File: src/rtl/fetch_pkg.sv
// fetch_pkg: shared types and constants for the instruction fetch sequencer.
// Holds the instruction field positions, opcode classes, the fetch FSM state
// type and the layout of one instruction buffer entry.
package fetch_pkg;

    localparam int WORD_W     = 32;
    localparam int MAX_ADDR_W = 32;

    // Instruction field bit positions
    localparam int COND_MSB  = 31;
    localparam int COND_LSB  = 28;
    localparam int OP_MSB    = 27;
    localparam int OP_LSB    = 26;
    localparam int FUNCT_MSB = 25;
    localparam int FUNCT_LSB = 20;

    // Opcode classes carried in the OP field
    typedef enum logic [1:0] {
        OP_DP  = 2'b00,
        OP_MEM = 2'b01,
        OP_BR  = 2'b10
    } op_class_t;

    // Fetch sequencer states
    typedef enum logic [1:0] {
        BOOT  = 2'd0,
        RUN   = 2'd1,
        REDIR = 2'd2
    } fetch_state_t;

    // One buffered instruction: its fetch address and the returned word
    typedef struct packed {
        logic [MAX_ADDR_W-1:0] pc;
        logic [WORD_W-1:0]     word;
    } fetch_entry_t;

    function automatic logic [3:0] get_cond(input logic [WORD_W-1:0] w);
        return w[COND_MSB:COND_LSB];
    endfunction

    function automatic logic [1:0] get_op(input logic [WORD_W-1:0] w);
        return w[OP_MSB:OP_LSB];
    endfunction

    function automatic logic [5:0] get_funct(input logic [WORD_W-1:0] w);
        return w[FUNCT_MSB:FUNCT_LSB];
    endfunction

endpackage

File: src/rtl/fetch_buffer.sv
// fetch_buffer: small synchronous FIFO holding fetched instructions.
// Head is read combinationally from the storage array so a word pushed at an
// edge is visible right after it. Flush clears pointers and count in one cycle
// and takes priority over a push in the same cycle.
module fetch_buffer
    import fetch_pkg::*;
#(
    parameter int DEPTH = 2
) (
    input  logic                   clk,
    input  logic                   rst,
    input  logic                   push,
    input  fetch_entry_t           push_data,
    input  logic                   pop,
    input  logic                   flush,
    output logic [$clog2(DEPTH):0] count,
    output logic                   empty,
    output fetch_entry_t           head
);

    localparam int PTR_W = $clog2(DEPTH);
    localparam int CNT_W = PTR_W + 1;

    fetch_entry_t            mem [DEPTH];
    logic [PTR_W-1:0]        wr_ptr_reg;
    logic [PTR_W-1:0]        rd_ptr_reg;
    logic [CNT_W-1:0]        count_reg;
    logic                    full;
    logic                    do_push;
    logic                    do_pop;

    assign empty   = (count_reg == '0);
    assign full    = (count_reg == CNT_W'(DEPTH));
    assign do_push = push & ~flush;
    assign do_pop  = pop & ~empty & ~flush;

    // Pointer and occupancy tracking; DEPTH is a power of two so pointers wrap naturally
    always_ff @(posedge clk or negedge rst) begin
        if (!rst) begin
            wr_ptr_reg <= '0;
            rd_ptr_reg <= '0;
            count_reg  <= '0;
        end else if (flush) begin
            wr_ptr_reg <= '0;
            rd_ptr_reg <= '0;
            count_reg  <= '0;
        end else begin
            if (do_push) begin
                wr_ptr_reg <= wr_ptr_reg + PTR_W'(1);
            end
            if (do_pop) begin
                rd_ptr_reg <= rd_ptr_reg + PTR_W'(1);
            end
            count_reg <= count_reg + CNT_W'(do_push) - CNT_W'(do_pop);
        end
    end

    // Entry storage; contents need no reset because occupancy gates visibility
    always_ff @(posedge clk) begin
        if (do_push) begin
            mem[wr_ptr_reg] <= push_data;
        end
    end

    assign head  = mem[rd_ptr_reg];
    assign count = count_reg;

    // The fetch credit rule must never let a push land on a full buffer
    assert property (@(posedge clk) disable iff (!rst) !(push && !flush && full && !pop));

endmodule

File: src/rtl/fetch_unit.sv
// fetch_unit: instruction fetch sequencer.
// Holds the PC, issues word reads to a 1-cycle-latency instruction memory,
// buffers returned words and hands them to decode over valid/ready with the
// Cond/OP/Funct fields split out. A taken branch (pcsrc) flushes buffered and
// in-flight words (via an epoch tag) and redirects fetch to the target.
// Optional feature macro: FETCH_PERF_CNT_EN adds saturating perf_fetched and
// perf_flushes counters.
module fetch_unit
    import fetch_pkg::*;
#(
    parameter int                ADDR_W    = 32,
    parameter logic [ADDR_W-1:0] RESET_PC  = '0,
    parameter int                BUF_DEPTH = 2
) (
    input  logic              clk,
    input  logic              rst,
    output logic              imem_req,
    output logic [ADDR_W-1:0] imem_addr,
    input  logic              imem_rvalid,
    input  logic [31:0]       imem_rdata,
    output logic              instr_valid,
    input  logic              instr_ready,
    output logic [31:0]       instr,
    output logic [3:0]        cond,
    output logic [1:0]        op,
    output logic [5:0]        funct,
    output logic [ADDR_W-1:0] instr_pc,
    input  logic              pcsrc,
    input  logic [ADDR_W-1:0] branch_target
`ifdef FETCH_PERF_CNT_EN
    ,
    output logic [31:0]       perf_fetched,
    output logic [31:0]       perf_flushes
`endif
);

    localparam int CNT_W = $clog2(BUF_DEPTH) + 1;
    localparam int CRD_W = CNT_W + 1;

    fetch_state_t      state_reg;
    logic [ADDR_W-1:0] pc_reg;
    logic [ADDR_W-1:0] req_pc_reg;
    logic              outstanding_reg;
    logic              epoch_reg;
    logic              tag_reg;

    logic [CNT_W-1:0]  buf_count;
    logic              buf_empty;
    fetch_entry_t      buf_head;
    fetch_entry_t      push_entry;
    logic              push;
    logic              pop;
    logic              issue;
    logic              credit_ok;
    logic [CRD_W-1:0]  in_use;
    logic [ADDR_W-1:0] target_aligned;
    logic              unused_target_lsbs;

    // Low target bits are discarded: fetch is always word aligned
    assign target_aligned     = {branch_target[ADDR_W-1:2], 2'b00};
    assign unused_target_lsbs = ^branch_target[1:0];

    assign instr_valid = ~buf_empty;
    assign pop         = instr_valid & instr_ready;

    // Slots committed after this cycle: buffered + in flight - leaving now
    assign in_use    = CRD_W'(buf_count) + CRD_W'(outstanding_reg) - CRD_W'(pop);
    assign credit_ok = (in_use < CRD_W'(BUF_DEPTH));

    // Request decision; a redirect in this cycle always suppresses the request
    always_comb begin
        issue = 1'b0;
        if (!pcsrc) begin
            case (state_reg)
                RUN:     issue = credit_ok;
                REDIR:   issue = 1'b1;
                default: issue = 1'b0;
            endcase
        end
    end

    assign imem_req  = issue;
    assign imem_addr = pc_reg;

    // Only a response to our single outstanding request from the current epoch is kept
    assign push          = imem_rvalid & outstanding_reg & (tag_reg == epoch_reg);
    assign push_entry.pc   = MAX_ADDR_W'(req_pc_reg);
    assign push_entry.word = imem_rdata;

    // Sequencer FSM, PC, epoch and in-flight request tracking
    always_ff @(posedge clk or negedge rst) begin
        if (!rst) begin
            state_reg       <= BOOT;
            pc_reg          <= RESET_PC;
            req_pc_reg      <= '0;
            outstanding_reg <= 1'b0;
            epoch_reg       <= 1'b0;
            tag_reg         <= 1'b0;
        end else begin
            outstanding_reg <= issue;
            if (issue) begin
                tag_reg    <= epoch_reg;
                req_pc_reg <= pc_reg;
                pc_reg     <= pc_reg + ADDR_W'(4);
            end
            if (pcsrc) begin
                pc_reg    <= target_aligned;
                epoch_reg <= ~epoch_reg;
                state_reg <= REDIR;
            end else begin
                case (state_reg)
                    BOOT:    state_reg <= RUN;
                    REDIR:   state_reg <= RUN;
                    RUN:     state_reg <= RUN;
                    default: state_reg <= BOOT;
                endcase
            end
        end
    end

    fetch_buffer #(
        .DEPTH (BUF_DEPTH)
    ) u_buffer (
        .clk       (clk),
        .rst       (rst),
        .push      (push),
        .push_data (push_entry),
        .pop       (pop),
        .flush     (pcsrc),
        .count     (buf_count),
        .empty     (buf_empty),
        .head      (buf_head)
    );

    // Head outputs read as zero whenever nothing is presented
    assign instr    = instr_valid ? buf_head.word : '0;
    assign instr_pc = instr_valid ? buf_head.pc[ADDR_W-1:0] : '0;
    assign cond     = get_cond(instr);
    assign op       = get_op(instr);
    assign funct    = get_funct(instr);

`ifdef FETCH_PERF_CNT_EN
    logic [31:0] perf_fetched_reg;
    logic [31:0] perf_flushes_reg;

    // Saturating counts of delivered instructions and redirects
    always_ff @(posedge clk or negedge rst) begin
        if (!rst) begin
            perf_fetched_reg <= '0;
            perf_flushes_reg <= '0;
        end else begin
            if (pop && (perf_fetched_reg != '1)) begin
                perf_fetched_reg <= perf_fetched_reg + 32'd1;
            end
            if (pcsrc && (perf_flushes_reg != '1)) begin
                perf_flushes_reg <= perf_flushes_reg + 32'd1;
            end
        end
    end

    assign perf_fetched = perf_fetched_reg;
    assign perf_flushes = perf_flushes_reg;
`endif

endmodule

File: config.mk
export PLATFORM = ihp-sg13g2
export DESIGN_NAME = fetch_unit
export DESIGN_NICKNAME = d
export VERILOG_FILES = /design/src/rtl/fetch_pkg.sv /design/src/rtl/fetch_buffer.sv /design/src/rtl/fetch_unit.sv
export SDC_FILE = /design/constraint.sdc
export NUM_CORES = 1
export LEC_CHECK = 0
export BUFFER_PORTS_ARGS = -buffer_cell sg13g2_buf_2
export CORE_AREA = 20 20 260 263
export DETAILED_ROUTE_END_ITERATION = 7
export DIE_AREA = 0 0 280 283
export GPL_TIMING_DRIVEN = 0
export PLACE_DENSITY_LB_ADDON = 0.1
export SLEW_MARGIN = 20
export SYNTH_ARGS = -nofsm -noshare
export SYNTH_HDL_FRONTEND = slang
export SYNTH_SLANG_ARGS = --single-unit
File: constraint.sdc
create_clock -name clk -period 2.1 [get_ports clk]
set_input_delay 0.42 -clock clk [delete_from_list [all_inputs] [get_ports clk]]
set_output_delay 0.42 -clock clk [all_outputs]
set_load 0.05 [all_outputs]
File: ihp-sg13g2_excerpts/config.mk
# From ihp-sg13g2/config.mk (excerpt)
# The design's config.mk overrides what is set with ?=.
export DONT_USE_CELLS += \
sg13g2_lgcp_1 \
sg13g2_sighold \
sg13g2_slgcp_1 \
sg13g2_dfrbp_2
export IO_PLACER_V ?= Metal2
export IO_PLACER_H ?= Metal3
export CORE_MARGIN ?= 17.5
export PLACE_DENSITY ?= 0.65
export MIN_ROUTING_LAYER    ?= Metal2
export MAX_ROUTING_LAYER    ?= Metal5
File: ihp-sg13g2_excerpts/tech.lef
# From ihp-sg13g2/lef/sg13g2_tech.lef (excerpt)
LAYER Metal2
  TYPE ROUTING ;
  DIRECTION VERTICAL ;
  PITCH 0.48 ;
  WIDTH 0.20 ;
END Metal2
LAYER Metal3
  TYPE ROUTING ;
  DIRECTION HORIZONTAL ;
  PITCH 0.42 ;
  WIDTH 0.20 ;
END Metal3
LAYER Metal4
  TYPE ROUTING ;
  DIRECTION VERTICAL ;
  PITCH 0.48 ;
  WIDTH 0.20 ;
END Metal4
LAYER Metal5
  TYPE ROUTING ;
  DIRECTION HORIZONTAL ;
  PITCH 0.42 ;
  WIDTH 0.20 ;
END Metal5
# From ihp-sg13g2/lef/sg13g2_stdcell.lef (excerpt)
SITE CoreSite
  CLASS CORE ;
  SIZE 0.48 BY 3.78 ;
END CoreSite
File: ihp-sg13g2_excerpts/setRC.tcl
# From ihp-sg13g2/setRC.tcl (excerpt)
# Resistance in kohm and capacitance in pF, per um of wire. Final timing uses extracted values instead.
set_layer_rc -layer Metal2 -resistance 2.53519E-03 -capacitance 1.69121E-04
set_layer_rc -layer Metal3 -resistance 1.54329E-03 -capacitance 1.82832E-04
set_layer_rc -layer Metal4 -resistance 6.31424E-04 -capacitance 1.66454E-04
set_layer_rc -layer Metal5 -resistance 6.84051E-04 -capacitance 8.57431E-05
set_wire_rc -signal -resistance 2.07259E-03 -capacitance 1.73072E-04
set_wire_rc -clock -resistance 2.48603E-03 -capacitance 1.44812E-04
File: ihp-sg13g2_excerpts/cells.lib
/* Parts of the Liberty data used for synthesis and timing (excerpt, values as in the source). It
   holds, for a selection of cell families, the type with the most instances after synthesis (run
   1). Some cells of the worst setup path after synthesis (run 1) are included. Delay tables are
   given for some arcs of that path. Other cells, attributes and tables are omitted. */
/* ihp-sg13g2/lib/sg13g2_stdcell_typ_1p20V_25C.lib */
library (sg13g2_stdcell_typ_1p20V_25C) {
  delay_model : table_lookup;
  capacitive_load_unit (1,pf);
  leakage_power_unit : "1pW";
  time_unit : "1ns";
  voltage_unit : "1V";
  nom_temperature : 25;
  nom_voltage : 1.2;
  operating_conditions (sg13g2_stdcell_typ_1p20V_25C) {
    process : 1;
    temperature : 25;
    voltage : 1.2;
  }
  lu_table_template (TIMING_DELAY_7x7ds1) {
    variable_1 : input_net_transition;
    variable_2 : total_output_net_capacitance;
  }
  cell (sg13g2_a21oi_1) {
    area : 9.072;
    pin (Y) {
      direction : "output";
      function : "!((A1*A2)+B1)";
      max_capacitance : 0.3;
      timing () {
        related_pin : "A1";
        timing_sense : negative_unate;
        timing_type : combinational;
        cell_rise (TIMING_DELAY_7x7ds1) {
          index_1 ("0.0186, 0.0966, 0.174, 0.3294, 0.6408, 1.263, 2.5074");
          index_2 ("0.001, 0.0234, 0.039, 0.0648, 0.108, 0.18, 0.3");
          values ( \
            "0.0469102, 0.178703, 0.268736, 0.417645, 0.666346, 1.08112, 1.77306", \
            "0.0726478, 0.211162, 0.301619, 0.450773, 0.700058, 1.11469, 1.80719", \
            "0.0867366, 0.238452, 0.33006, 0.479457, 0.728737, 1.14493, 1.8359", \
            "0.104241, 0.286579, 0.384197, 0.536899, 0.787412, 1.20277, 1.8944", \
            "0.123357, 0.362764, 0.476565, 0.644055, 0.90416, 1.32262, 2.015", \
            "0.142695, 0.469674, 0.613915, 0.814119, 1.10644, 1.5496, 2.25152", \
            "0.167298, 0.610371, 0.806202, 1.06678, 1.42268, 1.93598, 2.69387" \
          );
        }
      }
    }
    pin (A1) {
      direction : "input";
      capacitance : 0.00301392;
    }
    pin (A2) {
      direction : "input";
      capacitance : 0.00304949;
    }
    pin (B1) {
      direction : "input";
      capacitance : 0.00287829;
    }
  }
  cell (sg13g2_dfrbpq_1) {
    area : 48.9888;
    cell_leakage_power : 510.516;
    pin (Q) {
      direction : "output";
      function : "IQ";
      max_capacitance : 0.3;
    }
    pin (CLK) {
      direction : "input";
      capacitance : 0.00276968;
    }
    pin (D) {
      direction : "input";
      capacitance : 0.00141962;
    }
    pin (RESET_B) {
      direction : "input";
      capacitance : 0.00508666;
    }
    ff (IQ,IQN) {
      clear : "RESET_B'";
      clocked_on : "CLK";
      next_state : "D";
    }
  }
  cell (sg13g2_mux2_1) {
    area : 18.144;
    cell_leakage_power : 246.339;
    pin (X) {
      direction : "output";
      function : "(!S*A0)+(S*A1)";
      max_capacitance : 0.3;
    }
    pin (A0) {
      direction : "input";
      capacitance : 0.00278055;
    }
    pin (A1) {
      direction : "input";
      capacitance : 0.00288461;
    }
    pin (S) {
      direction : "input";
      capacitance : 0.00505031;
    }
  }
  cell (sg13g2_nand2_1) {
    area : 7.2576;
    cell_leakage_power : 81.2456;
    pin (Y) {
      direction : "output";
      function : "!(A*B)";
      max_capacitance : 0.3;
      timing () {
        related_pin : "A";
        timing_sense : negative_unate;
        timing_type : combinational;
        cell_fall (TIMING_DELAY_7x7ds1) {
          index_1 ("0.0186, 0.0966, 0.174, 0.3294, 0.6408, 1.263, 2.5074");
          index_2 ("0.001, 0.0234, 0.039, 0.0648, 0.108, 0.18, 0.3");
          values ( \
            "0.0301493, 0.124142, 0.187883, 0.29313, 0.469409, 0.762919, 1.25192", \
            "0.0529312, 0.165599, 0.230177, 0.335584, 0.511926, 0.805905, 1.2946", \
            "0.0657727, 0.201198, 0.27019, 0.377409, 0.55381, 0.84744, 1.33675", \
            "0.083334, 0.257155, 0.338092, 0.455491, 0.636576, 0.930417, 1.41947", \
            "0.108238, 0.339725, 0.442995, 0.58445, 0.789091, 1.09727, 1.58804", \
            "0.142924, 0.458353, 0.594399, 0.778627, 1.03151, 1.38982, 1.91688", \
            "0.191579, 0.617376, 0.80621, 1.05328, 1.38733, 1.84044, 2.47157" \
          );
        }
      }
    }
    pin (A) {
      direction : "input";
      capacitance : 0.00288593;
    }
    pin (B) {
      direction : "input";
      capacitance : 0.00297812;
    }
  }
}
[After elaboration in Yosys (flattened, before gate mapping)]
Memory sizes are Yosys's and may differ from the RTL's.
Index checks and enable logic that the tools add are counted.
Operators by class
  reductions and logical operators: 6
  $add $sub $neg: 7
  bitwise operators: 9
  order comparisons: 1
  mux-type cells: 15
  equal/unequal tests: 3
Operators with widths (number)
  $mux 32: 4
  $add 32x3->32 const B: 1
  $mux 1: 8
  $and 1x1->1: 6
  $reduce_bool 2->1: 3
  $logic_not 2->1: 2
  $mux 2: 2
  $add 2x1->3: 1
  $lt 3x2->1 const B: 1
  $not 1->1: 3
  $reduce_or 3->1: 1
  $sub 3x1->3: 1
  $add 1x1->1 const B: 2
  $add 2x1->2: 1
  $eq 2x1->1 const B: 1
  $eq 2x2->1 const B: 1
  $pmux 1 s2: 1
  $sub 2x1->2: 1
  $eq 1x1->1: 1
Storage, ports and cells
  output and inout port bits: 110
  bits in writable memories: 128
  flip-flop bits (word level): 73
  bits of input ports: 69
  memories kept: 1
  word-level logic and storage cells: 51
Memories
  u_buffer.mem: depth 2, bits a word 64, read ports 1, clocked after Yosys merged registers in 0, wr ports 1, line fetch_buffer.sv:24  | fetch_entry_t mem [DEPTH];

[Depth between registers and ports, before layout]
Gate-level depths: netlist (run 1).
  word-level depth: 9
  depth in mapped cells: 8
  depth with buffers taken out: 6

[Modules after synthesis]
A second synthesis (run 1) with hierarchy kept.
Second synthesis, totals
  cells, all modules: 800
  area, all modules: 17811.6 um^2
Modules (own cells, without submodules)
  fetch_buffer: cells an instance 365, sequential area each 6466.5 um^2, instances 1, area each 10804.8 um^2
  fetch_unit: cells an instance 435, sequential area each 3184.3 um^2, instances 1, area each 7006.8 um^2

[Worst setup path after synthesis (run 1)]
Ideal clock, no wire load.
  path type: reg-to-output
  start: register u_buffer.rd_ptr_reg
  end: output instr[20]
  data arrival time: 1285 ps
  setup slack: 395 ps
  buffers on the path: 4
  required time: 1680 ps
  stages on the path, launching flop included: 7
  cell sequence: dfrbpq_1 -> buf_1 -> buf_1 -> buf_1 -> nand2_1 -> a21oi_1 -> buf_1
Between the ends
  word-level cells in the longest chain between the ends: 2
RTL lines
  from (decl): line fetch_buffer.sv:26  | logic [PTR_W-1:0] rd_ptr_reg;
  from (signal assigned): line fetch_buffer.sv:52  | rd_ptr_reg <= rd_ptr_reg + PTR_W'(1);
  $mem_v2 2x64
  $mux 32: line fetch_unit.sv:136  | assign instr = instr_valid ? buf_head.word : '0;
  to (decl): line fetch_unit.sv:23  | output logic [31:0] instr,
No other way between the ends.

[Final worst setup path (run 1)]
  start: register u_buffer.count_reg[0], in the netlist u_buffer.count[0]
  end: output imem_req
Between the ends
  word-level cells in the longest chain between the ends: 7
  elaborated cells on any way between the ends: 8
  classes of those cells: add/sub (2); order compare (1); mux (2); bitwise (2); reduce/logical (1)
RTL lines
  from (decl): line fetch_buffer.sv:27  | logic [CNT_W-1:0] count_reg;
  from (signal assigned): line fetch_buffer.sv:54  | count_reg <= count_reg + CNT_W'(do_push) - CNT_W'(do_pop);
  parallel branches: the longest is 3 deep, another holds $add 2x1->3
  $sub 3x1->3 *: line fetch_unit.sv:67  | assign in_use = CRD_W'(buf_count) + CRD_W'(outstanding_reg) - CRD_W'(pop);
  $lt 3x2->1 *: line fetch_unit.sv:68  | assign credit_ok = (in_use < CRD_W'(BUF_DEPTH));
  $pmux 1 s2 *: line fetch_unit.sv:74  | case (state_reg)
  $mux 1 *: line fetch_unit.sv:73  | if (!pcsrc) begin
  to (decl): line fetch_unit.sv:17  | output logic imem_req,
Mark *: on every way between the ends.

[Use of the excerpt's cells after synthesis (run 1)]
Cells by type
  dfrbpq_1: number 193, total area 9454.8 um^2
  mux2_1: number 155, total area 2812.3 um^2
  nand2_1: number 102, total area 740.3 um^2
  a21oi_1: number 68, total area 616.9 um^2
  types not in the excerpt (30): number 339, total area 3467.1 um^2
  total: number 857, total area 17091.4 um^2

[Cell delays on the worst setup path before layout (run 1)]
Ideal clock, no wire load.
Start of the path
  path type: reg-to-output
  launch clock arrival: 0.0000 ns
Arcs
  dfrbpq_1: pins CLK to Q, transitions rise to rise, input slew 0.0000 ns, fanout 1, output load 0.0023 pF, arc delay 0.1511 ns
  buf_1: pins A to X, transitions rise to rise, input slew 0.0221 ns, fanout 8, output load 0.0183 pF, arc delay 0.1020 ns
  buf_1: pins A to X, transitions rise to rise, input slew 0.0836 ns, fanout 10, output load 0.0228 pF, arc delay 0.1419 ns
  buf_1: pins A to X, transitions rise to rise, input slew 0.1017 ns, fanout 10, output load 0.0293 pF, arc delay 0.1671 ns
  nand2_1: pins A to Y, transitions rise to fall, input slew 0.1277 ns, fanout 1, output load 0.0030 pF, arc delay 0.0692 ns
  a21oi_1: pins A1 to Y, transitions fall to rise, input slew 0.0497 ns, fanout 2, output load 0.0523 pF, arc delay 0.3586 ns
  buf_1: pins A to X, transitions rise to rise, input slew 0.4516 ns, fanout 1, output load 0.0500 pF, arc delay 0.2947 ns
At the end point
  data arrival time: 1.2847 ns
  required time: 1.6800 ns
  setup slack: 0.3953 ns

==> flow_summary.toml, run 1 <==
[critical_path]
cp.arrival_ns = 1.53
cp_data_required_time_ns = 1.68
worstSetupEndpointType = "output pin"
r2r-start = "u_buffer.count[0]"
crit_path_start_kind = "register"
crit_fanout = 8
cp-startpoint = "u_buffer.count[0]"
path_class = "register to output pin"

[detailed_routing]
drt_pass1_iterations = 5
viasPerCell = 5.51
drc = 0
wl_per_cell_um = 31.0
via_count = 7000
wl_um = 39400
drtAntennaViolNets = 0
drtIter0Drc = 191

[synthesis]
yosys.cell_types.count = 34
yosys_warnings = 1
netlist_area_um2 = 17100
synth_seq_area_share_pct = 55.3
syn_inst = 857
syn_area_per_cell_um2 = 19.9
ys_ff_latch = 193

[floorplanning]
taps = 0
die_w_um = 280
rows = 63
initial_core_util_pct = 30.0
io_pins = 179
core-area_um2 = 57000
die_area_um2 = 79200
die_y_um = 283

[clock_tree]
cts_tree = "done"
cts_buffers = 49
clkSlewWorstSetupHoldPaths_ns = 0.03
cts.sinks = 193
cts_root_buf = "buf_8"
cts_buffer_depth = 3
holdBufCountCts = 0
cts_max_level = 5
clock_latency_ns = 0.38

[cells_and_area]
utilization_pct = 37.9
layout-drive-gt1-share_pct = 21.4
nets = 1341
diodes = 0
syn_to_final_growth_pct = 26.5
largest_reg_flops = 124
final_cells = 1271

[status]
violations = "fanout limit"
outcome = "finished, violations left"

[power]
vdd_drop_max_v = 0.00742
p_seq_share_pct = 57.2
p_leak_uw = 2.34
power.total_uw = 11500
combPwrFrac_pct = 13.3
clkPwrFrac_pct = 29.5
power_density_nw_per_um2 = 534
power.switching_uw = 2250
p_int_uw = 9290
sw_frac_of_total_pct = 19.5

[grt]
grt_pass1_vias = 7816
grt_pass1_wl_um = 58400
grt-busiest-layer = "Metal2"
grtUsagemetal2_pct = 14.8
overflow = 0
antenna_found_initial = 0
grt_util_metal4_pct = 0
track_usage_pct = 6.55
grt_util_metal3_pct = 11.6
grt_max_degree = 17

[placement]
dp_cells = 1219
dpl_worst_slack_ns = -0.346
dp_hpwl_um = 30600
gp_congestion = 0.508
portBuffers = 172

[timing]
post-route-worst-setup-slack_ns = 0.145
fmax_ghz = 0.512
max_slew.worst_pin.slew_ns = 0.318
min_period_ns = 1.95
setup_viol = 0
fin_crit_sh_pct = 93.1
worst_clock_skew_ns = 0.00819
maxSlewHeadroom_pct = 87.3
slew_violations = 0
grt_setup_unrepaired = "false"
hold_ws_ns = 0.150
drv_fanout = 1
hold_viol_final = 0

[min_path]
holdCritStartpoint = "pcsrc"
hp-class = "primary input to register"

[job]
maxCapViolations = 0
metrics by stage:
stage               TNS, ns  cell area [um2]
CTS                       0            21600
global route              0            21600
global placement          0            19600
floorplan                 0            18000
detailed placement   -0.604            20000
finish                    0            21600
per-layer routing:
layer | wire length, um | vias up
Metal4 | 172 | 4
Metal5 | 11 | -
Metal1 | - | 3810
Metal2 | 20000 | 3147
Metal3 | 19200 | 39
placed cells by master (no fill, tap or decap), types with 2 or more instances in the layout:
master / n
dfrbpq_1: 192
buf_2: 187
mux2_1: 155
tiehi: 124
buf_1: 103
nand2_1: 102
a21oi_1: 67
nand2b_1: 64
buf_8: 53
nand3_1: 39
o21ai_1: 31
nor2b_1: 23
or4_1: 22
buf_16: 16
nor2_1: 15
inv_1: 12
nand4_1: 9
buf_4: 9
a22oi_1: 7
nor3_1: 6
xnor2_1: 4
and2_1: 4
tielo: 4
xor2_1: 3
nor2_2: 3
a21o_1: 2
or2_1: 2
and3_1: 2
nor4_1: 2
nand3b_1: 2
final timing paths:
path	endpoint	slack (ns)	depth (start not counted)
worst min-delay path	state_reg[1]	0.15	1
worst min register to register	state_reg[0]	0.29	1
max in group asynchronous	req_pc_reg[13]	1.02	5
worst max-delay path	imem_req	0.15	9
worst max register to register	req_pc_reg[16]	0.38	10
min in group asynchronous	req_pc_reg[31]	0.44	2
cells in the mapped netlist (all sizes together):
cell type	instances	share of area (%)
nand4	9	0.57
a21o	2	0.15
xnor2	4	0.34
nor4	2	0.13
nor3	7	0.41
inv	11	0.35
buf	81	5.6
nand2	102	4.3
a21oi	68	3.6
dfrbpq	193	55
and3	2	0.15
or2	2	0.11
nand3	39	2.1
a221oi	1	0.085
tielo	1	0.042
nand2b	64	3.4
mux2	155	16
and4	2	0.18
nor2	18	0.83
or4	22	1.9
xor2	3	0.25
a22oi	7	0.44
tiehi	1	0.042
or3	1	0.074
o21ai	31	1.6
nand3b	2	0.15
and2	4	0.21
nor2b	23	1.2
power groups by stage:
stage | Clock, uW | Combinational [uW] | Sequential (uW)
finish | 3410 | 1530 | 6600
global route | 3650 | 1690 | 6700
CTS | 3500 | 1550 | 6630
detailed placement | 0 | 1530 | 6670
global placement | 0 | 1490 | 6660
floorplan | 0 | 1060 | 6620
cells by family after synthesis:
family                    synth area share, %
and+or+nand+nor                          15.7
AOI/OAI and AO/OA                        5.93
other                                  0.0849
muxes                                    16.5
buffers and inverters                    5.91
xor gates and xnor gates                0.594
DFF                                      55.3
worst max-delay path, cell delays in order, from the launching register on:
cell and delay (ns):
dfrbpq_1 0.19, nand2b_1 0.12, a21o_1 0.14, a21o_1 0.11
buf_4 0.08, buf_2 0.12, nor2_2 0.10, buf_8 0.09
buf_8 0.08, buf_4 0.12
final cells by class:
class	count	area (um2)
inverters	11	59.9
repair buffers	239	2100
fillers	3618	35400
multi-input cells	570	6620
clock buffers	49	1500
clock inverters	1	5.44
plain buffers	80	945
flip-flops and latches	193	9460
tie cells	128	929
what timing repair did:
action | 4_1_cts | 5_1_grt
endpoints found under the setup margin | 49 | 38
setup buffers | 1 | 3
pin swaps | 1 | 0
gates resized for setup | 13 | 6
Power figures use the tool's default switching activity.
==> run 2, diff against run 1 <==
- PLACE_DENSITY: default -> 0.57
- PLACE_DENSITY_LB_ADDON: 0.1 -> default
- RECOVER_POWER: default -> 50
==> run 2 against run 1 <==
Net effect:
- clock power barely moved
- the run still ends with fanout limit unresolved
- clock-buffer cell count stayed put
- final cell count is the same
- sequential power is essentially flat
==> flow_summary.toml, run 2 (synthesis results as in run 1) <==
[cells_and_area]
syn_to_final_growth_pct = 24.7
multi_input_area_um2 = 6620
largest_reg_flops = 124
layout_common_cells = "dfrbpq_1 (192), buf_1 (156), mux2_1 (155)"
layout-drive-gt1-share_pct = 17.2
fillers = 3597
final_cells = 1271
utilization_pct = 37.4
nets = 1341
seqCellArea_um2 = 9460
diodes = 0
layout_commonest_cell = "dfrbpq_1"

[grt]
antenna_found_initial = 0
grt_pass1_wl_um = 57800
overflow = 0
track_usage_pct = 6.43
grt_max_degree = 17
grt_pass1_vias = 7751

[timing]
min_period_ns = 1.95
fmax_ghz = 0.512
maxSlewHeadroom_pct = 87.0
worst_clock_skew_ns = 0.00748
max_slew.worst_pin.slew_ns = 0.325
hold_ws_ns = 0.159
hold_viol_final = 0
slew_violations = 0
tns_ns = 0
post-route-worst-setup-slack_ns = 0.145
fin_crit_sh_pct = 93.1
setup_viol = 0
drv_fanout = 1

[power]
vdd_drop_max_v = 0.00769
power_density_nw_per_um2 = 541
p_leak_uw = 2.35

[critical_path]
crit_fanout = 8
cp_data_required_time_ns = 1.68
crit_end = "imem_req"
cp-startpoint = "u_buffer.count[0]"
crit_path_start_kind = "register"
timing.rr.end = "req_pc_reg[18]"
regToRegSetupSlack_ns = 0.36
worstSetupEndpointType = "output pin"
r2r-start = "u_buffer.count[0]"
path_class = "register to output pin"
r2r_cells = 10
cp.arrival_ns = 1.53

[clock_tree]
cts_root_buf = "buf_8"
cts_buffers = 49
cts.sinks = 193
holdBufCountCts = 0
clock_latency_ns = 0.38
cts_buffer_depth = 3
cts_tree = "done"
clkSlewWorstSetupHoldPaths_ns = 0.03
cts_max_level = 5

[placement]
gp_congestion = 0.516
dp_cells = 1218
dp_hpwl_um = 30100
dpl_worst_slack_ns = -0.198
portBuffers = 172

[detailed_routing]
drtAntennaViolNets = 0
viasPerCell = 5.70
metal3_length_um = 18600
wl_um = 39200
wl_per_cell_um = 30.9
drc = 0
wl_metal4_um = 333
wl_metal2_um = 20300
drt_pass1_iterations = 4
via_count = 7249
drtIter0Drc = 314

[floorplanning]
taps = 0
rows = 63
die_area_um2 = 79200
core-area_um2 = 57000
die_w_um = 280
die_y_um = 283
io_pins = 179
initial_core_util_pct = 30.0

[status]
violations = "fanout limit"
outcome = "finished, violations left"

[job]
maxCapViolations = 0

[min_path]
hp-class = "primary input to register"
==> run 2: cell count changes in the layout (fill, tap and decap cells not counted) <==
| cell | delta |
|---|---|
| a21oi_1 | -1 |
| a21oi_2 | +1 |
| and4_1 | +1 |
| and4_2 | -1 |
| buf_1 | +53 |
| buf_2 | -37 |
| buf_4 | -2 |
| buf_8 | -14 |
==> run 2: power by group <==
part | switching, uW | total (uW) | internal [uW]
Clock | 1160 | 3420 | 2260
Sequential | 376 | 6610 | 6230
Combinational | 748 | 1510 | 763
Total | 2280 | 11500 | 9260
==> run 2: stage by stage <==
| stage | instance area (um2) | power [uW] |
|---|---|---|
| floorplan | 18000 | 7680 |
| global route | 21300 | 12000 |
| finish | 21300 | 11500 |
| global placement | 19600 | 8120 |
| CTS | 21600 | 11700 |
| detailed placement | 20000 | 8200 |
==> run 2: area by class of cell <==
| type | count | share of cell area [%] |
|---|---|---|
| multi-input cells | 570 | 31.1 |
| flip-flops and latches | 193 | 44.4 |
| repair buffers | 239 | 9.68 |
| tie cells | 128 | 4.36 |
| inverters | 11 | 0.281 |
| clock inverters | 1 | 0.0255 |
| plain buffers | 80 | 3.16 |
| clock buffers | 49 | 7.06 |
==> run 2: worst min-delay path by stage <==
stage                            start      endpoint  slack, ns  cells after the start
final                            pcsrc  state_reg[1]       0.16                      1
after global routing             pcsrc  state_reg[1]       0.12                      1
after CTS                        pcsrc  state_reg[1]       0.11                      1
after detailed placement  state_reg[1]  state_reg[0]       0.28                      1
after global placement    state_reg[1]  state_reg[0]       0.27                      1
after floorplan           state_reg[1]  state_reg[0]       0.27                      1
==> run 2: critical path: stages, from the launching register on <==
cell and delay, ns:
dfrbpq_1 0.20, nand2b_1 0.14, a21oi_1 0.14, a21o_1 0.13, buf_4 0.09, buf_2 0.13, nor2_2 0.07, buf_8 0.08
buf_8 0.09, buf_8 0.09
==> run 2: per-layer routing <==
layer / up-vias / part of all wire [%] / global-route usage, %
Metal1: 3795 / - / -
Metal2: 3361 / 52 / 14.9
Metal3: 91 / 47 / 11.1
Metal4: 2 / 0.85 / 0.0374
Metal5: - / 0.018 / 0
==> run 2: what timing repair did <==
action / in CTS / in global routing
gates resized for setup: 13 / 13
setup buffers: 1 / 3
hold endpoints to repair: 0 / 0
setup endpoints to repair: 53 / 40
pin swaps: 1 / 0
